<file path="src/rtl/filtr_out_capture_pkg.sv">
// Shared definitions for the filter output capture path: default sizes and FSM encoding.
package filtr_out_capture_pkg;

    localparam int DATA_SIZE_DEF   = 25;
    localparam int DEPTH_DEF       = 16;
    localparam int TIMEOUT_CYC_DEF = 1024;
    localparam int CNT_W_DEF       = 16;

    typedef enum logic {
        ST_IDLE = 1'b0,
        ST_WAIT = 1'b1
    } cap_state_e;

endpackage

</file>
<file path="src/rtl/filtr_out_fifo.sv">
// Synchronous show-ahead FIFO; head word is read combinationally from storage.
module filtr_out_fifo
    import filtr_out_capture_pkg::*;
#(
    parameter int DW    = DATA_SIZE_DEF - 1,
    parameter int DEPTH = DEPTH_DEF,
    localparam int AW   = $clog2(DEPTH),
    localparam int LW   = AW + 1
) (
    input  logic          clk,
    input  logic          reset,
    input  logic          wr_en,
    input  logic [DW-1:0] wr_data,
    input  logic          rd_en,
    output logic [DW-1:0] rd_data,
    output logic [LW-1:0] level,
    output logic          full,
    output logic          empty
);

    logic [DW-1:0] mem_q [DEPTH];
    logic [AW-1:0] wr_ptr_q, wr_ptr_d;
    logic [AW-1:0] rd_ptr_q, rd_ptr_d;
    logic [LW-1:0] level_q, level_d;
    logic          wr_fire;
    logic          rd_fire;

    assign empty   = (level_q == '0);
    assign full    = (level_q == LW'(DEPTH));
    assign level   = level_q;
    assign rd_data = mem_q[rd_ptr_q];

    // A pop frees a slot in the same cycle, so a full FIFO still takes a write when popped.
    always_comb begin
        rd_fire  = rd_en && !empty;
        wr_fire  = wr_en && (!full || rd_fire);
        wr_ptr_d = wr_fire ? wr_ptr_q + AW'(1) : wr_ptr_q;
        rd_ptr_d = rd_fire ? rd_ptr_q + AW'(1) : rd_ptr_q;
        level_d  = level_q;
        case ({wr_fire, rd_fire})
            2'b10:   level_d = level_q + LW'(1);
            2'b01:   level_d = level_q - LW'(1);
            default: level_d = level_q;
        endcase
    end

    always_ff @(posedge clk) begin
        if (reset) begin
            wr_ptr_q <= '0;
            rd_ptr_q <= '0;
            level_q  <= '0;
        end else begin
            wr_ptr_q <= wr_ptr_d;
            rd_ptr_q <= rd_ptr_d;
            level_q  <= level_d;
        end
    end

    always_ff @(posedge clk) begin
        if (wr_fire) begin
            mem_q[wr_ptr_q] <= wr_data;
        end
    end

endmodule

</file>
<file path="src/rtl/filtr_out_capture.sv">
// Pairs each filter result with its sample strobe, queues it for the output sink and flags
// overrun, timeout and overflow conditions. Reader side: rd_valid = FIFO not empty, pop on rd_en.
module filtr_out_capture
    import filtr_out_capture_pkg::*;
#(
    parameter int DATA_SIZE   = DATA_SIZE_DEF,
    parameter int DEPTH       = DEPTH_DEF,
    parameter int TIMEOUT_CYC = TIMEOUT_CYC_DEF,
    parameter int CNT_W       = CNT_W_DEF,
    localparam int DW         = DATA_SIZE - 1,
    localparam int LW         = $clog2(DEPTH) + 1
) (
    input  logic             clk,
    input  logic             reset,
    input  logic             sample,
    input  logic [DW-1:0]    filt_data,
    input  logic             filter_done,
    input  logic             rd_en,
    output logic [DW-1:0]    rd_data,
    output logic             rd_valid,
    output logic [LW-1:0]    level,
    output logic             overrun,
    output logic             timeout,
    output logic             overflow,
    output logic [CNT_W-1:0] sample_cnt
);

    localparam int TMR_W = $clog2(TIMEOUT_CYC);
    localparam logic [TMR_W-1:0] TMR_LAST = TMR_W'(TIMEOUT_CYC - 1);

    cap_state_e       state_q, state_d;
    logic [TMR_W-1:0] timer_q, timer_d;
    logic             sample_prev_q, done_prev_q;
    logic             overrun_q, overrun_d;
    logic             timeout_q, timeout_d;
    logic             overflow_q, overflow_d;
    logic [CNT_W-1:0] sample_cnt_q, sample_cnt_d;
    logic             sample_rise, done_rise;
    logic             capture, pop, fifo_full, fifo_empty;

    assign sample_rise = sample && !sample_prev_q;
    assign done_rise   = filter_done && !done_prev_q;
    assign pop         = rd_en && rd_valid;

    always_comb begin
        state_d      = state_q;
        timer_d      = timer_q;
        overrun_d    = overrun_q;
        timeout_d    = timeout_q;
        capture      = 1'b0;
        case (state_q)
            ST_IDLE: begin
                // A done rise here has no pending sample and is dropped silently.
                if (sample_rise) begin
                    state_d = ST_WAIT;
                    timer_d = '0;
                end
            end
            ST_WAIT: begin
                if (done_rise) begin
                    capture = 1'b1;
                    timer_d = '0;
                    state_d = sample_rise ? ST_WAIT : ST_IDLE;
                end else if (sample_rise) begin
                    overrun_d = 1'b1;
                    timer_d   = '0;
                end else if (timer_q == TMR_LAST) begin
                    timeout_d = 1'b1;
                    timer_d   = '0;
                    state_d   = ST_IDLE;
                end else begin
                    timer_d = timer_q + TMR_W'(1);
                end
            end
            default: state_d = ST_IDLE;
        endcase
        sample_cnt_d = capture ? sample_cnt_q + CNT_W'(1) : sample_cnt_q;
        overflow_d   = overflow_q || (capture && fifo_full && !pop);
    end

    always_ff @(posedge clk) begin
        if (reset) begin
            state_q       <= ST_IDLE;
            timer_q       <= '0;
            sample_prev_q <= 1'b0;
            done_prev_q   <= 1'b0;
            overrun_q     <= 1'b0;
            timeout_q     <= 1'b0;
            overflow_q    <= 1'b0;
            sample_cnt_q  <= '0;
        end else begin
            state_q       <= state_d;
            timer_q       <= timer_d;
            sample_prev_q <= sample;
            done_prev_q   <= filter_done;
            overrun_q     <= overrun_d;
            timeout_q     <= timeout_d;
            overflow_q    <= overflow_d;
            sample_cnt_q  <= sample_cnt_d;
        end
    end

    filtr_out_fifo #(
        .DW    (DW),
        .DEPTH (DEPTH)
    ) u_fifo (
        .clk     (clk),
        .reset   (reset),
        .wr_en   (capture),
        .wr_data (filt_data),
        .rd_en   (rd_en),
        .rd_data (rd_data),
        .level   (level),
        .full    (fifo_full),
        .empty   (fifo_empty)
    );

    assign rd_valid   = !fifo_empty;
    assign overrun    = overrun_q;
    assign timeout    = timeout_q;
    assign overflow   = overflow_q;
    assign sample_cnt = sample_cnt_q;

endmodule

</file>
<file path="config.mk">
export PLATFORM = ihp-sg13g2
export DESIGN_NAME = filtr_out_capture
export DESIGN_NICKNAME = d
export VERILOG_FILES = /design/src/rtl/filtr_out_capture_pkg.sv /design/src/rtl/filtr_out_fifo.sv /design/src/rtl/filtr_out_capture.sv
export SDC_FILE = /design/constraint.sdc
export NUM_CORES = 1
export LEC_CHECK = 0
export BUFFER_PORTS_ARGS = -buffer_cell sg13g2_buf_4
export CORE_UTILIZATION = 57
export DETAILED_ROUTE_END_ITERATION = 12
export HOLD_SLACK_MARGIN = 0.03
export PLACE_DENSITY = 0.78
export SLEW_MARGIN = 20
export SYNTH_ARGS = -nofsm -noshare
export SYNTH_HDL_FRONTEND = slang
export SYNTH_SLANG_ARGS = --single-unit
</file>
<file path="constraint.sdc">
create_clock -name clk -period 1.7 [get_ports clk]
set_input_delay 0.17 -clock clk [delete_from_list [all_inputs] [get_ports clk]]
set_output_delay 0.17 -clock clk [all_outputs]
set_load 0.01 [all_outputs]
</file>
==> Yosys cells after proc, flatten, opt, wreduce, memory -nomap -nowiden <==
Memories as Yosys holds them, arrays and structs flattened. A register that Yosys moved wholly into a read port is not among the register bits.
Index checks and enable logic that the tools add are counted.
{ "totals": {"reg_bits": 45, "mem_bits_rw": 384, "input_bits": 29, "out_inout_bits": 49, "word_cells": 60, "n_memories": 1} }
{ "memory_table": {"columns": ["memory", "words", "width", "read_ports", "rd_clocked_by_memory_dff", "write_ports", "line", "source"], "rows": [
  ["u_fifo.mem_q", 16, 24, 1, 1, 1, "filtr_out_fifo.sv:21", "logic [DW-1:0] mem_q [DEPTH];"]
]} }
{ "op_classes": {"addsub": 6, "n_eq_ne": 5, "n_mux": 17, "bitwise_logic": 3, "reduce_logical": 17} }
{ "op_table": {"columns": ["op", "count"], "rows": [
  ["2-to-1 mux 10 bit", 4],
  ["case mux 10 bit (2 select lines)", 1],
  ["adder 16 x 1 -> 16 bit, second input constant", 1],
  ["adder 10 x 1 -> 10 bit, second input constant", 1],
  ["equality test 10 bit, second input constant", 1],
  ["case mux 5 bit (2 select lines)", 1],
  ["adder 4 x 1 -> 4 bit, second input constant", 2],
  ["2-to-1 mux 1 bit", 8],
  ["2-to-1 mux 4 bit", 2],
  ["logical AND 1 bit", 6],
  ["adder 5 x 1 -> 5 bit, second input constant", 1],
  ["equality test 5 bit, second input constant", 1],
  ["logical NOT 1 bit", 5],
  ["logical NOT 5 bit", 1],
  ["subtractor 5 x 1 -> 5 bit, second input constant", 1],
  ["AND reduction 4 bit", 1],
  ["inverter 1 bit", 3],
  ["AND reduction 3 bit", 1],
  ["equality test 2 x 1 -> 1 bit, second input constant", 1],
  ["equality test 2 bit, second input constant", 1],
  ["logical OR 1 bit", 2],
  ["inequality test 2 bit, second input constant", 1],
  ["case mux 1 bit (2 select lines)", 1],
  ["nonzero test 2 bit", 1]
]} }

==> Longest topological paths before layout <==
Gate-level depths: netlist of run 1.
{ "logic_depth": {"word_depth": 7, "depth_mapped": 10, "mapped_depth_nobuf": 4} }

==> Modules after synthesis <==
A second synthesis of run 1 with hierarchy kept.
{ "hier_totals": {"cells_unflattened": 1328, "hier_area_um2": 37097.1} }
{ "by_module_without_submodules": {"columns": ["mod", "instances", "cells_each", "area_each_um2", "seq_area_each_um2"], "rows": [
  ["filtr_out_fifo", 1, 1140, 34003.6, 19644.5],
  ["filtr_out_capture", 1, 188, 3093.5, 1567.6]
]} }

==> Worst setup path before layout of run 1 <==
No wires, ideal clock.
{ "synth_path": {"path_kind": "reg-to-reg", "from": "register u_fifo.level_q[0], in the netlist u_fifo.level[0]", "to": "memory u_fifo.mem_q[0][10] (netlist name)", "setup_ns": 0.122, "t_arrival_ns": 1.156, "required_ns": 1.578, "slack_ns": 0.422, "path_stages_with_launch": 11, "n_path_buf": 6, "period_less_slack_ns": 1.278, "cell_sequence": "dfrbpq_1 -> buf_8 -> nor4_2 -> buf_8 -> a21oi_2 -> buf_8 -> buf_16 -> nand3_1 -> buf_8 -> buf_16 -> mux2_1"} }
{ "synth_via": {"elab_chain_cells": 7, "elab_cells_between_ends": 9, "classes_between": "1 x eq/ne; 2 x mux; 6 x reduce/logical"} }
{ "synth_lines": {"columns": ["element", "line", "source"], "rows": [
  ["start: declaration", "filtr_out_fifo.sv:24", "logic [LW-1:0] level_q, level_d;"],
  ["start signal: assignment", "filtr_out_fifo.sv:55", "level_q <= level_d;"],
  ["logical NOT 5 bit", "filtr_out_fifo.sv:28", "assign empty = (level_q == '0);"],
  ["logical NOT 1 bit", "filtr_out_fifo.sv:35", "rd_fire = rd_en && !empty;"],
  ["logical AND 1 bit", "filtr_out_fifo.sv:35", null],
  ["logical OR 1 bit (*)", "filtr_out_fifo.sv:36", "wr_fire = wr_en && (!full || rd_fire);"],
  ["logical AND 1 bit (*)", "filtr_out_fifo.sv:36", null],
  ["2-to-1 mux 1 bit (*)", "filtr_out_fifo.sv:60", "if (wr_fire) begin"],
  ["2-to-1 mux 1 bit (not written as such) (*)", "filtr_out_fifo.sv:61", "mem_q[wr_ptr_q] <= wr_data;"],
  ["end: declaration", "filtr_out_fifo.sv:21", null]
]} }
Mark *: on every way between the ends. The rest lies on a longest branch, timed or not.

==> Final worst setup path of run 1 <==
{ "layout_path": {"from": "input filter_done", "to": "memory u_fifo.mem_q[6][7] (netlist name)"} }
{ "layout_via": {"elab_chain_cells": 6} }
{ "layout_lines": {"columns": ["element", "line", "source"], "rows": [
  ["start: declaration", "filtr_out_capture.sv:17", "input logic filter_done,"],
  ["logical AND 1 bit", "filtr_out_capture.sv:42", "assign done_rise = filter_done && !done_prev_q;"],
  ["2-to-1 mux 1 bit", "filtr_out_capture.sv:60", "if (done_rise) begin"],
  ["2-to-1 mux 1 bit", "filtr_out_capture.sv:51", "case (state_q)"],
  ["logical AND 1 bit", "filtr_out_fifo.sv:36", null],
  ["2-to-1 mux 1 bit", "filtr_out_fifo.sv:60", null],
  ["2-to-1 mux 1 bit (not written as such)", "filtr_out_fifo.sv:61", null]
]} }
Every way passes these cells.

==> results of run 1 <==
-- power by group through the flow --
stage / Sequential [mW] / Clock [mW] / Combinational (mW)
after floorplan: 14.5 / 0 / 1.71
after global placement: 14.5 / 0 / 2.43
after detailed placement: 14.6 / 0 / 2.46
after CTS: 14.4 / 8.15 / 2.55
after global routing: 14.5 / 8.53 / 2.82
final: 14.4 / 8.12 / 2.60
-- routing by layer --
metal / vias up / GRT usage, % / share of wire [%]
Metal2: 5601 / 24.1 / 55
Metal4: 2 / 0.0353 / 1.3
Metal1: 6382 / - / -
Metal5: - / 0.0203 / 0.019
Metal3: 121 / 15.5 / 44
-- per-stage QoR --
step	hold WS [ns]	TNS [ns]	instances	power, mW	worst slack [ns]
2_1_floorplan	0.260	0	1840	16.2	0.422
3_3_place_gp	0.283	0	1931	17.0	0.0911
3_5_place_dp	0.300	0	1931	17.0	0.0581
4_1_cts	0.0302	0	2020	25.1	0.00321
5_1_grt	0.0889	-0.0456	2034	25.8	-0.0117
6_report	0.116	0	2034	25.2	0.0806
-- sequential cells by signal, summed over array words and instances, names as in the netlist, named ones only --
signal / count
overrun: 1
done_prev_q: 1
u_fifo.mem_q: 384
u_fifo.level: 5
state_q: 1
u_fifo.wr_ptr_q: 4
sample_prev_q: 1
overflow: 1
sample_cnt: 16
timer_q: 10
timeout: 1
u_fifo.rd_ptr_q: 4
-- cells by family (layout without fill, tap and decap cells) --
family / after synthesis / after routing / synth area share [%]
simple gates: 187 / 187 / 4.58
flops: 433 / 433 / 56.6
mux: 489 / 489 / 28.8
compound gates: 88 / 88 / 2.49
other cells: 1 / 433 / 0.0194
xor+xnor: 13 / 13 / 0.504
buf+inv: 197 / 391 / 6.99
-- Yosys cell counts, drive strengths merged --
| master | n | share of area (%) |
|---|---|---|
| dfrbpq | 433 | 57 |
| mux2 | 393 | 19 |
| buf | 176 | 6.7 |
| mux4 | 96 | 9.8 |
| a22oi | 51 | 1.5 |
| nand2 | 41 | 0.79 |
| nor2 | 40 | 0.77 |
| nand3 | 24 | 0.58 |
| inv | 21 | 0.31 |
| a21oi | 18 | 0.45 |
| nor2b | 18 | 0.44 |
| nand4 | 17 | 0.49 |
| o21ai | 11 | 0.27 |
| xnor2 | 11 | 0.43 |
| nor3 | 8 | 0.21 |
| a221oi | 6 | 0.23 |
| and4 | 6 | 0.23 |
| nor4 | 6 | 0.23 |
| or3 | 5 | 0.17 |
| and2 | 4 | 0.097 |
| nand2b | 4 | 0.097 |
| or2 | 4 | 0.097 |
| or4 | 4 | 0.15 |
| and3 | 3 | 0.10 |
| nand3b | 3 | 0.10 |
| a21o | 2 | 0.068 |
| xor2 | 2 | 0.077 |
| tiehi | 1 | 0.019 |
-- worst max-delay path: stages --
cell and delay [ns]:
sg13g2_dlygate4sd3_1 0.36, sg13g2_buf_4 0.10, sg13g2_nand3b_1 0.16, sg13g2_a21oi_2 0.18, sg13g2_buf_8 0.13, sg13g2_nand3_1 0.29, sg13g2_buf_2 0.26, sg13g2_mux2_1 0.17
-- cell type report --
type	count	area [µm²]	area share, %
Clock buffer	66	2800	6.26
Timing Repair Buffer	303	3760	8.41
Multi-Input combinational cell	777	13700	30.6
Inverter	21	114	0.256
Sequential cell	433	21200	47.5
Tie cell	433	3140	7.03
Clock inverter	1	5.44	0.0122
-- worst paths after layout --
kind / start / to / slack, ns
worst min-delay path: reset / timer_q[1]$_SDFFE_PP0P_ / 0.12
worst max register to register: state_q$_SDFF_PP0_ / u_fifo.mem_q[6][7]$_DFFE_PP_ / 0.13
worst min register to register: overrun$_SDFFE_PP0P_ / overrun$_SDFFE_PP0P_ / 0.29
worst max-delay path: filter_done / u_fifo.mem_q[6][7]$_DFFE_PP_ / 0.08
-- layout by cell type (no fill, tap or decap), types with 17 or more instances in the layout --
| cell type | synthesis | routed |
|---|---|---|
| sg13g2_a21oi_1 | 17 | 17 |
| sg13g2_a22oi_1 | 51 | 51 |
| sg13g2_buf_1 | 90 | 110 |
| sg13g2_buf_16 | 16 | 59 |
| sg13g2_buf_2 | 28 | 40 |
| sg13g2_buf_4 | 13 | 98 |
| sg13g2_buf_8 | 29 | 39 |
| sg13g2_dfrbpq_1 | 433 | 431 |
| sg13g2_dlygate4sd3_1 | 0 | 23 |
| sg13g2_inv_1 | 21 | 22 |
| sg13g2_mux2_1 | 393 | 393 |
| sg13g2_mux4_1 | 96 | 96 |
| sg13g2_nand2_1 | 41 | 31 |
| sg13g2_nand3_1 | 24 | 24 |
| sg13g2_nand4_1 | 17 | 17 |
| sg13g2_nor2_1 | 40 | 40 |
| sg13g2_nor2b_1 | 18 | 17 |
| sg13g2_tiehi | 1 | 433 |
-- timing repair --
action / 4_1_cts / 5_1_grt
setup buffers: 0 / 13
resized for setup: 21 / 37
hold endpoints to repair: 44 / 2
hold buffers: 22 / 1
setup endpoints to repair: 24 / 48
pin swaps: 3 / 5
==> impl_metrics.tcl, run 1 <==
set metrics [dict create \
    timing.final.hold_violations 0 \
    switching_power_mw 4.19 \
    cts.htree.levels 3 \
    metal3RoutedLength_um 27600 \
    antenna_violating_nets_post_route 0 \
    avgViaCountPerCell 5.95 \
    number_of_antenna_violations_at_the_first_check_in_global_routing 0 \
    synth-seq-area-share_pct 56.6 \
    tightestPinTransition_ns 0.364 \
    die_height_um 291 \
    maxSlewHeadroom_pct 85.5 \
    final-setup-viol-count 0 \
    final_max_slew_viol_count 0 \
    synthesized_instance_count 1408 \
    max_cap_viol 0 \
    grt_setup_unrepaired "true" \
    clk_root_buffer_cell "sg13g2_buf_8" \
    status "finished clean" \
    place_congestion 0.483 \
    clk_transition_reported_paths_ns 0.03 \
    detailed_place_hpwl_um 45600 \
    period_share_pct 95.3 \
    insertedDiodeCount 0 \
    number_of_storage_elements_in_the_synthesis_netlist 433 \
    maximum_buffer_depth_of_the_clock_tree 3 \
    place_area_mm2 0.0410 \
    power.clock.fraction_pct 32.2 \
    max_vdd_drop_uv 23400 \
    drv_fanout 0 \
    total_leakage_power_nw 1600 \
    groute.usage.overall_pct 9.71 \
    cp.arrival_ns 1.83 \
    cts.sinks 433 \
    taps_inserted 0 \
    io_buffer_count 77 \
    critical_path_peak_fanout 8 \
    num_vias 12100 \
    worstHoldPathCells 3 \
    power.share.switching_pct 16.6 \
    max_clock_freq_ghz 0.618 \
    clkLatencyLatePin_ns 0.35 \
    synth.lib_cells_used.distinct 35 \
    grt_first_pass_wirelength_um 97900 \
    synth_area_per_cell_um2 26.6 \
    grt_pass1_vias 13400 \
    drt_first_pass_iters 5 \
    reg2reg_depth 6 \
    worstSetupPathType "in2reg" \
    part_of_the_power_in_combinational_logic_pct 10.3 \
    final_nets 2062 \
    core_area_mm2 0.0648 \
    drt_iter0_markers 579 \
    metal4_wirelength_um 832 \
    syn_to_final_growth_pct 19.3 \
    cell_area_after_layout_mm2 0.0447 \
    fillerInstances 2664 \
    postLayoutCoreUtil_pct 69.0 \
    power_report.internal_total_mw 21.0 \
    std_cell_rows 67 \
    worst_setup_path_start_kind "input port" \
    grt-ovfl-total 0 \
    required_ns 1.91 \
    die_width_um 291 \
    post_drt_wl_per_cell_um 30.8 \
    floorplan.initialDensity_pct 57.8 \
    share_seq_of_total_power_pct 57.4 \
    layout_min_cycle_time_ns 1.62 \
    die_area_mm2 0.0849 \
    critPathCaptureType "flip-flop" \
    totalWireLength_um 62700 \
    drc_errors 0 \
    number_of_cts_inserted_buffers 64 \
    hold_path_class "in2reg" \
    boundaryPins 78 \
    cellPowerDensity_mw_per_mm2 563 \
    yosysWarningCount 1 \
    post_route_cells_drive_above_1_share_pct 12.6 \
    tritoncts "done" \
    clock_skew_ns 0.0178 \
    wirelength_metal2_um 34200 \
    post_synth_instance_area_mm2 0.0375 \
    grt_start_max_net_pins 9 \
]
No activity file was read; power rests on OpenSTA's default activity.
==> run 2, diff against run 1 <==
- CTS_BUF_LIST: not set -> sg13g2_buf_2
- REMOVE_ABC_BUFFERS: not set -> 1
- SETUP_SLACK_MARGIN: not set -> 0.02
==> impl_metrics.tcl, run 2 (synthesized netlist as in run 1, its figures left out) <==
set metrics [dict create \
    worstSetupEndpoint "rd_data[22]" \
    post_drt_wl_per_cell_um 29.4 \
    die_width_um 291 \
    part_of_the_power_in_combinational_logic_pct 13.2 \
    cp.arrival_ns 1.62 \
    place_congestion 0.510 \
    drc_errors 0 \
    whs_ns 0.164 \
    die_height_um 291 \
    io_buffer_count 77 \
    grt-ovfl-total 0 \
    drt_first_pass_iters 4 \
    p_total_mw 21.3 \
    clk_transition_reported_paths_ns 0.06 \
    boundaryPins 78 \
    reg2reg_depth 6 \
    registers.top_by_ff_count "u_fifo.mem_q" \
    grt_start_max_net_pins 17 \
    num_vias 12700 \
    max_cap_viol 0 \
    timing.critical_path.slowest_stage_cell "sg13g2_dfrbpq_2" \
    maxSlewHeadroom_pct 79.4 \
    critical_path.cell_chain "buf_8 > buf_16 > buf_8 > mux4_1 > a22oi_1 > nand2_1 > buf_4" \
    critical_path.max_stage_delay_ns 0.23 \
    critPathCaptureType "output port" \
    grt_pass1_vias 13600 \
    crit-reg2reg-launch "state_q$_SDFF_PP0_" \
    tightestPinTransition_ns 0.516 \
    avgViaCountPerCell 5.81 \
    switching_power_mw 3.85 \
    final_nets 2142 \
    number_of_cts_inserted_buffers 118 \
    cell_area_after_layout_mm2 0.0441 \
    grt_first_pass_wirelength_um 98300 \
    insertedDiodeCount 0 \
    cts.sinks 433 \
    critical_path_peak_fanout 8 \
    timing.final.hold_violations 0 \
    total_leakage_power_nw 1590 \
    die_area_mm2 0.0849 \
    taps_inserted 0 \
    fin_cells 2183 \
    layout_min_cycle_time_ns 1.79 \
    layout.cells.most_common "sg13g2_tiehi" \
    number_of_antenna_violations_at_the_first_check_in_global_routing 1 \
    flip_flop_count_of_the_largest_register_all_copies_and_words_added 384 \
    final_max_slew_viol_count 0 \
    drv_fanout 1 \
    core_area_mm2 0.0648 \
    drt_iter0_markers 568 \
    power_report.internal_total_mw 17.4 \
    worst_r2r_endpoint "u_fifo.mem_q[1][4]$_DFFE_PP_" \
    groute.usage.overall_pct 9.79 \
    grt_setup_unrepaired "true" \
    worstSetupPathType "reg2out" \
    max_clock_freq_ghz 0.558 \
    post-route-worst-setup-slack_ns -0.0918 \
    antenna_violating_nets_post_route 0 \
    final-setup-viol-count 20 \
    violations_in_the_final_reports "max-fanout violations, negative setup slack" \
    maximum_buffer_depth_of_the_clock_tree 3 \
    power.share.switching_pct 18.1 \
    detailed_place_hpwl_um 45700 \
    hold_path_class "in2reg" \
    floorplan.initialDensity_pct 57.8 \
    cellPowerDensity_mw_per_mm2 482 \
    place_area_mm2 0.0411 \
    syn_to_final_growth_pct 17.8 \
    totalWireLength_um 64200 \
    clock_skew_ns 0.0502 \
    layout_common_cells "sg13g2_tiehi, sg13g2_dfrbpq_1, sg13g2_mux2_1" \
    clk_root_buffer_cell "sg13g2_buf_2" \
    period_share_pct 105 \
    placed_cells 1934 \
    required_ns 1.53 \
    worst_setup_path_start_kind "flip-flop" \
    regToRegSetupSlack_ns 0.10 \
    std_cell_rows 67 \
    total_negative_setup_slack_ns -0.952 \
    power.clock.fraction_pct 19.4 \
    post_route_cells_drive_above_1_share_pct 15.3 \
    worst_path_most_repeated_cell "sg13g2_buf_8" \
    clkLatencyLatePin_ns 0.57 \
    tritoncts "done" \
    status "complete, but fails checks" \
    max_vdd_drop_uv 8590 \
    cts.htree.levels 4 \
    share_seq_of_total_power_pct 67.4 \
]
run 2: cell types whose count changed in the layout (fill, tap and decap cells not counted), moves of 7 or more:
cell                  previous run  this run
sg13g2_inv_1                    22        78
sg13g2_buf_2                    40       169
sg13g2_buf_16                   59        16
sg13g2_buf_8                    39        26
sg13g2_buf_1                   110       119
sg13g2_dlygate4sd3_1            23        30
run 2: critical path, delay by kind of cell (launching register included):
kind	cells	cell delay [ns]
AOI/OAI and AO/OA	1	0.19
muxes	1	0.13
and+or+nand+nor	1	0.12
buffers and inverters	4	0.38
DFF	1	0.23
run 2: per-stage QoR:
step / utilization [%] / setup WS (ns)
floorplan: - / -1.66
global placement: 63.5 / 0.120
detailed placement: 63.5 / 0.0638
CTS: 67.6 / -0.121
global route: 68.1 / -0.236
finish: 68.1 / -0.0918
run 2: worst min path at each step:
| stage | from | endpoint | slack (ns) | cells past startpoint |
|---|---|---|---|---|
| after detailed placement | overflow$_SDFF_PP0_ | overflow$_SDFF_PP0_ | 0.28 | 2 |
| after global placement | overflow$_SDFF_PP0_ | overflow$_SDFF_PP0_ | 0.28 | 2 |
| after global routing | sample | sample_prev_q$_SDFF_PP0_ | 0.06 | 3 |
| after floorplan | reset | overrun$_SDFFE_PP0P_ | 0.22 | 1 |
| final | sample | sample_prev_q$_SDFF_PP0_ | 0.16 | 3 |
| after CTS | reset | sample_cnt[1]$_SDFFE_PP0P_ | 0.11 | 3 |
run 2: routing by layer:
metal | wire, µm | track usage, % | up-vias
Metal1 | - | - | 6583
Metal2 | 34500 | 23.7 | 5900
Metal3 | 28600 | 16.0 | 192
Metal4 | 1100 | 0.187 | 4
Metal5 | 21 | 0 | -
run 2: power by group through the flow:
stage / clock, mW / sequential (mW) / combinational, mW
2_1_floorplan: 0 / 14.7 / 1.67
3_3_place_gp: 0 / 14.6 / 2.39
3_5_place_dp: 0 / 14.6 / 2.42
4_1_cts: 4.13 / 14.3 / 2.65
5_1_grt: 4.60 / 14.3 / 2.99
6_report: 4.14 / 14.3 / 2.80
run 2: repair_timing:
item / in CTS / in global routing
hold buffers: 29 / 1
setup buffers: 12 / 17
endpoints found under the setup margin: 24 / 171
gates resized for setup: 77 / 18
pin swaps: 22 / 21
endpoints found under the hold margin: 281 / 1
run 2: cell type report:
class	instances	area (µm²)
Fill cell	2768	20700
Timing Repair Buffer	329	4480
Inverter	21	114
Tie cell	433	3140
Clock buffer	129	1170
Sequential cell	433	21200
Clock inverter	61	339
Multi-Input combinational cell	777	13700
==> run 3, diff against run 2 <==
- CAP_MARGIN: not set -> 20
- clock period: 1.7 -> 1.95 ns (I/O delays scaled with it)
==> impl_metrics.tcl, run 3 (synthesized netlist as in run 1, its figures left out) <==
set metrics [dict create \
    share_seq_of_total_power_pct 67.4 \
    layout_min_cycle_time_ns 1.78 \
    grt_start_max_net_pins 17 \
    avgViaCountPerCell 5.74 \
    top_signal_layer_used "Metal5" \
    worstSetupPathType "reg2out" \
    layout_common_cells "sg13g2_tiehi, sg13g2_dfrbpq_1, sg13g2_mux2_1" \
    required_ns 1.75 \
    grt-ovfl-total 0 \
    period_share_pct 91.5 \
    clk_root_buffer_cell "sg13g2_buf_2" \
    clock_skew_ns 0.0406 \
    total_leakage_power_nw 1590 \
    post_route_cells_drive_above_1_share_pct 14.7 \
    place_congestion 0.504 \
    critical_path_peak_fanout 5 \
    clkLatencyLatePin_ns 0.55 \
    max_cap_viol 0 \
    max_clock_freq_ghz 0.561 \
    fillerInstances 2804 \
    violations_in_the_final_reports "max-fanout violations" \
    number_of_antenna_violations_at_the_first_check_in_global_routing 1 \
    insertedDiodeCount 0 \
    final-seq-area_mm2 0.0212 \
    fin_cells 2179 \
    antenna_violating_nets_post_route 0 \
    cts.htree.levels 4 \
    cellPowerDensity_mw_per_mm2 422 \
    placed_cells 1929 \
    tightestPinTransition_ns 0.486 \
    hold_path_class "in2reg" \
    multi_input_area_mm2 0.0137 \
    clk_transition_reported_paths_ns 0.06 \
    cp.arrival_ns 1.59 \
    worst_setup_path_start_kind "flip-flop" \
    final_nets 2135 \
    power_report.internal_total_mw 15.2 \
    cts.sinks 433 \
    flip_flop_count_of_the_largest_register_all_copies_and_words_added 384 \
    drt_iter0_markers 574 \
    maxSlewHeadroom_pct 80.6 \
    detailed_place_hpwl_um 45900 \
    max_vdd_drop_uv 4560 \
    tritoncts "done" \
    drv_fanout 1 \
    grt_first_pass_wirelength_um 97600 \
    std_cell_rows 67 \
    drt_first_pass_iters 4 \
    part_of_the_power_in_combinational_logic_pct 13.1 \
    metal4_wirelength_um 923 \
    boundaryPins 78 \
    timing.final.hold_violations 0 \
    taps_inserted 0 \
    post_drt_wl_per_cell_um 29.2 \
    die_width_um 291 \
    status "complete, but fails checks" \
    die_height_um 291 \
    critPathCaptureType "output port" \
    registers.top_by_ff_count "u_fifo.mem_q" \
    postLayoutCoreUtil_pct 67.8 \
    total_negative_setup_slack_ns 0 \
    totalWireLength_um 63500 \
    final-setup-viol-count 0 \
    num_vias 12500 \
    syn_to_final_growth_pct 17.2 \
    maximum_buffer_depth_of_the_clock_tree 3 \
    metal3RoutedLength_um 28500 \
    wirelength_metal2_um 34100 \
    switching_power_mw 3.36 \
    grt_pass1_vias 13600 \
    io_buffer_count 77 \
    power.share.switching_pct 18.1 \
    number_of_cts_inserted_buffers 118 \
    power.clock.fraction_pct 19.5 \
    die_area_mm2 0.0849 \
    layout.cells.most_common "sg13g2_tiehi" \
    drc_errors 0 \
    floorplan.initialDensity_pct 57.8 \
    final_max_slew_viol_count 0 \
    grt_setup_unrepaired "true" \
    core_area_mm2 0.0648 \
    groute.usage.overall_pct 9.72 \
]
run 3: cell types whose count changed in the layout (fill, tap and decap cells not counted), sizes merged:
cell,previous run,this run
buf,428,421
inv,82,85
run 3: area by class of cell:
| type | instances | area share (%) |
|---|---|---|
| flip-flops and latches | 433 | 48.3 |
| multi-input cells | 777 | 31.1 |
| repair buffers | 322 | 9.66 |
| tie cells | 433 | 7.16 |
| clock buffers | 129 | 2.67 |
| clock inverters | 64 | 0.835 |
| inverters | 21 | 0.260 |
run 3: final timing paths:
kind | from | endpoint | slack, ns | cells past startpoint
worst min register to register | overrun$_SDFFE_PP0P_ | overrun$_SDFFE_PP0P_ | 0.31 | 2
worst min-delay path | reset | sample_cnt[4]$_SDFFE_PP0P_ | 0.21 | 3
worst max-delay path | flip-flop | rd_data[16] | 0.17 | 9
worst max register to register | state_q$_SDFF_PP0_ | u_fifo.mem_q[15][13]$_DFFE_PP_ | 0.17 | 6
run 3: power groups by stage:
stage	logic [mW]	clock network [mW]	registers, mW
final	2.42	3.61	12.5
after global routing	2.59	4.05	12.5
after detailed placement	2.07	0	12.7
after global placement	2.05	0	12.7
after floorplan	1.46	0	12.8
after CTS	2.16	3.63	12.5
run 3: layer usage:
metal   GRT usage, %  vias up
Metal1             -     6562
Metal5             0        -
Metal4         0.111        4
Metal2          23.3     5748
Metal3          16.1      187
run 3: per-stage QoR:
stage / cell area (µm²) / hold slack [ns] / worst slack (ns) / power, mW
4_1_cts: 43100 / 0.147 / -0.0118 / 18.3
2_1_floorplan: 38100 / 0.248 / -1.43 / 14.2
6_report: 43900 / 0.207 / 0.167 / 18.5
3_3_place_gp: 40800 / 0.280 / 0.262 / 14.7
3_5_place_dp: 40800 / 0.299 / 0.230 / 14.8
5_1_grt: 43900 / 0.106 / -0.0501 / 19.1
run 3: repair_timing:
action | CTS | global route
endpoints found under the setup margin | 24 | 24
resized for setup | 31 | 81
hold buffers | 30 | 0
pin swaps | 0 | 23
endpoints found under the hold margin | 272 | 0
setup buffers | 3 | 25
run 3: critical path, cell delays in order (launching register included):
cell and delay, ns:
sg13g2_dfrbpq_2 0.24, sg13g2_buf_8 0.11, sg13g2_buf_8 0.09, sg13g2_buf_16 0.07, sg13g2_buf_1 0.07, sg13g2_buf_1 0.08
sg13g2_mux4_1 0.13, sg13g2_a22oi_1 0.10, sg13g2_nand2_1 0.08, sg13g2_buf_4 0.09
